### config.mk
export PLATFORM = asap7
export DESIGN_NAME = qpmm_fp_canon
export DESIGN_NICKNAME = d
export VERILOG_FILES = /design/src/rtl/qpmm_fp_canon.sv
export SDC_FILE = /design/constraint.sdc
export NUM_CORES = 2
export LEC_CHECK = 0
export BUFFER_PORTS_ARGS = -buffer_cell BUFx2_ASAP7_75t_R
export CAP_MARGIN = 25
export CORE_MARGIN = 1
export CORE_UTILIZATION = 54
export CORNER = WC
export DETAILED_ROUTE_END_ITERATION = 10
export PLACE_DENSITY = 0.83
export SLEW_MARGIN = 20
export SYNTH_ARGS = -nofsm -noshare
export SYNTH_HDL_FRONTEND = slang
export SYNTH_SLANG_ARGS = --single-unit
### constraint.sdc
# times in ps, capacitances in fF
create_clock -name clk -period 1900 [get_ports clk]
set_input_delay 570 -clock clk [delete_from_list [all_inputs] [get_ports clk]]
set_output_delay 570 -clock clk [all_outputs]
set_load 1 [all_outputs]
### src/rtl/qpmm_fp_canon.sv
// Sequential canonicalizer: reduces a redundant QPMM result into [0, MOD) by
// restoring conditional subtraction of MOD<<k, one step per cycle, k = N_STEP-1 down to 0.
module qpmm_fp_canon #(
   parameter int W_IN  = 268,
   parameter int W_MOD = 254,
   // BN254 base-field prime (the d0 modulus).
   parameter logic [W_MOD-1:0] MOD = 254'h30644e72e131a029b85045b68181585d97816a916871ca8d3c208c16d87cfd47,
   parameter int N_STEP = W_IN - W_MOD + 1
) (
   input  logic             clk,
   input  logic             rst,
   input  logic             in_valid,
   output logic             in_ready,
   input  logic [W_IN-1:0]  in_data,
   output logic             out_valid,
   input  logic             out_ready,
   output logic [W_MOD-1:0] out_data
);

   localparam int KW = (N_STEP > 1) ? $clog2(N_STEP) : 1;

   typedef enum logic [1:0] {
      IDLE,
      RUN,
      DONE
   } state_t;

   state_t          state;
   state_t          state_next;
   logic [W_IN:0]   r;
   logic [KW-1:0]   k;
   logic [W_IN:0]   mod_shift;
   logic [W_IN+1:0] diff;

   // One extra bit on the subtraction exposes the borrow that rejects a step.
   always_comb begin
      mod_shift = {{(W_IN + 1 - W_MOD){1'b0}}, MOD} << k;
      diff      = {1'b0, r} - {1'b0, mod_shift};
   end

   always_comb begin
      state_next = state;
      case (state)
         IDLE:    if (in_valid)  state_next = RUN;
         RUN:     if (k == '0)   state_next = DONE;
         DONE:    if (out_ready) state_next = IDLE;
         default: state_next = IDLE;
      endcase
   end

   always_ff @(posedge clk) begin
      if (rst) begin
         state <= IDLE;
         r     <= '0;
         k     <= '0;
      end else begin
         state <= state_next;
         case (state)
            IDLE: begin
               if (in_valid) begin
                  r <= {1'b0, in_data};
                  k <= KW'(N_STEP - 1);
               end
            end
            RUN: begin
               if (!diff[W_IN+1]) r <= diff[W_IN:0];
               if (k != '0)       k <= k - KW'(1);
            end
            default: ;
         endcase
      end
   end

   assign in_ready  = (state == IDLE);
   assign out_valid = (state == DONE);
   assign out_data  = r[W_MOD-1:0];

endmodule

## Word-level counts from Yosys, hierarchy flattened

Index checks and enable logic that the tools add are counted.

- Add/subtract/negate cells: 2
- Equal/unequal tests: 7
- Shifts and indexed selects: 1
- Multiplexer cells: 10
- Reductions and logical operators: 7

Operators with widths:

| operator | number |
|---|---|
| two-way mux 269 bit | 2 |
| one-hot mux 269 bit (2 select lines) | 1 |
| subtractor 269 x 269 -> 270 bit | 1 |
| left shift 254 x 4 -> 269 bit, first input constant | 1 |
| AND reduction 3 bit | 3 |
| two-way mux 4 bit | 2 |
| inequality test 2 bit, second input constant | 4 |
| one-hot mux 4 bit (2 select lines) | 1 |
| two-way mux 2 bit | 3 |
| one-hot mux 2 bit (3 select lines) | 1 |
| logical NOT 4 bit | 1 |
| nonzero test 4 bit | 1 |
| subtractor 4 x 1 -> 4 bit, second input constant | 1 |
| == test 2 x 1 -> 1 bit, second input constant | 1 |
| == test 2 bit, second input constant | 1 |
| logical NOT 2 bit | 1 |
| inequality test 2 x 1 -> 1 bit, second input constant | 1 |
| nonzero test 2 bit | 1 |

- Flip-flop bits (word level): 275
- Bits of input ports: 272
- Output and inout port bits: 256
- Word-level logic and storage cells: 30

## Logic depth before layout (Yosys ltp)

- Word-level depth: 4
- Mapped depth: 26
- Mapped depth without buffers: 17

## Worst setup path after synthesis

No wires, ideal clock.

- Path kind: reg2reg
- Start: register k[2]
- End: register r[262]
- Library setup time: 27.6 ps
- Arrival time: 1117.7 ps
- Required time: 1872.4 ps
- Slack: 754.7 ps
- Stages on the path, launching flop included: 27
- Buffers on the path: 9
- Clock period less this slack: 1145.3 ps
- Cell sequence: DFFHQNx1 -> BUFx3 -> BUFx12f -> NAND2x1 -> BUFx2 -> BUFx2 -> BUFx2 -> BUFx2 -> OR3x1 -> BUFx2 -> FAx1 -> AO211x2 -> AO32x1 -> AO221x1 -> AND3x1 -> OA211x2 -> OR4x1 -> OA211x2 -> BUFx3 -> OA211x2 -> OAI21x1 -> AOI211x1 -> OA21x2 -> XNOR2x1 -> NAND2x1 -> AO32x1 -> BUFx2

- Cells in the longest elaborated chain, start to end: 4
- Elaborated cells between the ends (all ways): 6
- Classes of those cells: add/sub: 1; eq/ne: 1; shift: 1; mux: 2; reduce/logical: 1

RTL lines:

| element | RTL line | text |
|---|---|---|
| start: declaration | 31 | `logic [KW-1:0] k;` |
| start signal: assignment | 62 | `k <= KW'(N_STEP - 1);` |
| start signal: assignment | 67 | `if (k != '0) k <= k - KW'(1);` |
| left shift 254 x 4 -> 269 bit (*) | 37 | `mod_shift = {{(W_IN + 1 - W_MOD){1'b0}}, MOD} << k;` |
| subtractor 269 x 269 -> 270 bit (*) | 38 | `diff = {1'b0, r} - {1'b0, mod_shift};` |
| two-way mux 269 bit or inequality test 2 bit (tied branches) | n/a |  |
| one-hot mux 269 bit (2 select lines) or AND reduction 3 bit (tied branches) | n/a |  |
| end signal: assignment | 61 | `r <= {1'b0, in_data};` |
| end signal: assignment | 66 | `if (!diff[W_IN+1]) r <= diff[W_IN:0];` |
| end: declaration | 30 | `logic [W_IN:0] r;` |

Every way passes the cells marked *; elsewhere a longest branch is shown, timed or not. The select of a mux whose other input is x is not followed.
A chain may end at the register's enable or synchronous reset.

## Worst setup path after layout

- Start: register k[2]
- End: register r[47]

The elaborated chain is that of the path after synthesis.

==> results.txt <==
CP max stage delay -> 191 ps
Dpl cell area -> 0.00120 mm2
Iter 0 DRT Violations -> 7886
Mapped cell area -> 0.00125 mm2
Level count of the clock H-tree -> 1
Leakage -> 14400 nW
Row cnt -> 177
Endpoints failing hold -> 0
Post-CTS setup buffers -> 0
GR Util All Layers -> 28.5%
Die W -> 50.1 um
Maximum vdd drop -> 0.00164 V
Io pins -> 528
Combinational share of power -> 84.5%
Worst-path clk slew -> 26 ps
Crit path cell chain -> INVx6, BUFx5, OA21x2, AOI221x1, OA31x2, AOI211x1, OAI21x1, AO211x2, AO21x1, AO32x1, NOR3x1, OAI21x1, NAND2x2, BUFx5, BUFx5, OA211x2
Synth cell types -> 52
Root Driver -> BUFx16f
M3 Use GR -> 47.4%
Area grow syn2layout -> -2.23%
Clock sinks -> 275
Clock Power Share -> 4.8%
Total gr overflow -> 0
WL M4 -> 15400 um
Setup TNS -> 0 ps
WL final -> 63900 um
Critical path launch point -> k[2]
Vias in the first global route -> 112000
Hold Crit Class -> reg2reg
Synthesized area per cell -> 0.106 um2
Most Used Layer, Global Route -> M3
Worst Setup Start Kind -> register
Violated checks -> max-slew violations
TritonRoute pass-1 iters -> 8
Slowest CP cell -> DFFHQNx3
Layout Utilization -> 53.2%
Synth warn -> 1
Crit path max fanout -> 68
Hold Worst Slack -> 92.1 ps
Setup Skew -> 16.3 ps
Post-Layout Cell Count -> 11400
Minimum clock period -> 1713 ps
Mapped Cells -> 11800
Seq pwr share -> 10.6%
RSZ-0062 raised after global routing -> false
Remaining DRCs -> 0
Starting Density -> 54.4%
Status -> finished, violations left
M3 WL post-DR -> 23500 um
Ys async rst share -> 0%
Vias -> 141000
Slew headroom -> -3.55%
WL per Instance -> 5.59 um
Post-synth top flop -> DFFHQNx1
Post_cts resized -> 0
Vias per Instance -> 12.3
Antenna diodes -> 0
CP Class -> reg2reg
Fin area -> 0.00122 mm2
Sw power -> 1.75 mW
Die height -> 50.1 um
Seq/Total Area, Yosys -> 6.43%
Clock latency on the worst-skew pair -> 133 ps
M4 GRT Util -> 23.9%
CORE AREA -> 0.00229 mm2
CP arrival -> 1817 ps
Nets -> 11300
Switching portion of total power -> 52.9%
Pin count of the biggest net entering global routing -> 94
Post-CTS Hold Buffers -> 0
Worst Hold Launch -> r[1]
Critical Path End Type -> register
Internal power -> 1.54 mW
CTS Buf Count -> 20
CP required -> 2004 ps
Global-route track usage on M2 -> 45.3%
M2 WL -> 11900 um
Worst-Margin Slew -> 331 ps
Pwr per Cell Area -> 2710 mW/mm2
Die ar. -> 0.00251 mm2
Max Clk Rate -> 584 MHz
First-pass GRT wire length -> 82800 um
Max clock buf depth -> 3
Tcrit/Tclk final -> 90.1%
Number of port buffers -> 527
Inst Count DP -> 11400
Final ANT Viol Nets -> 0
Layout cell share with drive strength beyond 1 -> 40.8%
DPL Wire Length -> 47800 um
R2R Path Start -> k[2]
CTS tree -> done
Most frequent CP cell -> BUFx5
Slew Viols, Final -> 36
Flop and latch count out of synthesis -> 275
Final setup fails -> 0
Max-Cap Viols -> 0
RD Place Congestion -> 0.866
Mapped Nets -> 12100
[flip-flops by register name (all words and copies together) (netlist names)]
register  count
r           269
k             4
state         2
[metrics by stage]
step / power [mW] / setup slack, ps
after floorplan: 2.49 / 755
after global placement: 2.93 / 358
after detailed placement: 2.96 / 347
after CTS: 3.12 / 340
after global routing: 3.26 / 245
final: 3.31 / 187
[power by group through the flow]
| stage | Sequential [mW] | Combinational (mW) | Clock [mW] |
|---|---|---|---|
| detailed placement | 0.346 | 2.61 | 0 |
| finish | 0.352 | 2.79 | 0.160 |
| global route | 0.348 | 2.75 | 0.161 |
| CTS | 0.342 | 2.62 | 0.156 |
| global placement | 0.345 | 2.59 | 0 |
| floorplan | 0.234 | 2.25 | 0 |
[critical path: cells and delay by family (launching register included)]
kind	cells	cell delay [ps]
compound gates	10	687
buf+inv	4	452
flops	1	191
simple gates	2	129
[area by class of cell]
type	instances	area (um2)
Fill cell	11200	1070
Multi-Input combinational cell	9401	1020
Sequential cell	275	80.3
Timing Repair Buffer	860	73.2
Inverter	422	18.8
Tap cell	443	12.9
Clock buffer	27	10.2
Clock inverter	6	0.860
[cells in the mapped netlist, drive strengths merged, types with 66 or more instances]
cell / instances / area share [%]
OAI21: 239 / 2.2
AOI221: 66 / 1.1
AO221: 288 / 3.4
OA21: 962 / 7.9
BUF: 1680 / 10
XOR2: 85 / 1.1
AND3: 576 / 4.0
NAND2: 707 / 5.0
OR2: 301 / 2.1
AO21: 1546 / 11
NOR2: 283 / 2.0
OA211: 552 / 5.2
INV: 422 / 1.5
OR4: 200 / 1.6
AOI211: 130 / 1.8
XNOR2: 579 / 7.4
AND2: 705 / 4.9
OA31: 66 / 1.2
DFFHQN: 275 / 6.4
AOI21: 253 / 2.4
AOI22: 78 / 0.91
AND4: 161 / 1.3
AO32: 209 / 2.0
OR3: 777 / 5.4
AO22: 125 / 1.3
[placed cells by master (no fill, tap or decap), types with 38 or more instances in the layout]
master    instances
AO21x1         1546
OA21x2          962
OR3x1           777
NAND2x1         706
AND2x2          704
BUFx2           690
AND3x1          576
XNOR2x2         576
OA211x2         552
INVx1           416
OR2x2           301
AO221x1         288
NOR2x1          281
DFFHQNx1        271
AOI21x1         253
OAI21x1         239
AO32x1          209
OR4x1           200
AND4x1          160
AOI211x1        130
AO22x1          124
XOR2x2           84
AOI22x1          78
AOI221x1         66
OA31x2           66
BUFx5            64
AO31x2           60
NAND3x1          57
NOR3x1           56
OA22x2           53
OA222x2          52
BUFx3            45
AO222x2          41
BUFx6f           38
[path summary, 6_finish.rpt]
path	end	slack (ps)	depth (start not counted)
worst min-delay path	r[1]	92	1
worst min register to register	r[1]	92	1
worst max-delay path	r[47]	187	16
worst max register to register	r[47]	187	16
[layer usage]
| layer | share of wire [%] | vias up |
|---|---|---|
| M7 | 1.1 | - |
| M6 | 3.0 | 321 |
| M2 | 19 | 65900 |
| M4 | 24 | 8532 |
| M5 | 16 | 1944 |
| M1 | - | 41500 |
| M3 | 37 | 22900 |
[cell families after synthesis]
family	count (synthesis)	synth area share [%]
AOI/OAI and AO/OA	4829	44.7
and+or+nand+nor	3878	28.4
buffers and inverters	2102	11.5
xor gates and xnor gates	664	8.54
DFF	275	6.43
adders and majority gates	30	0.321
Note: power is estimated with default switching activity, not from simulation.
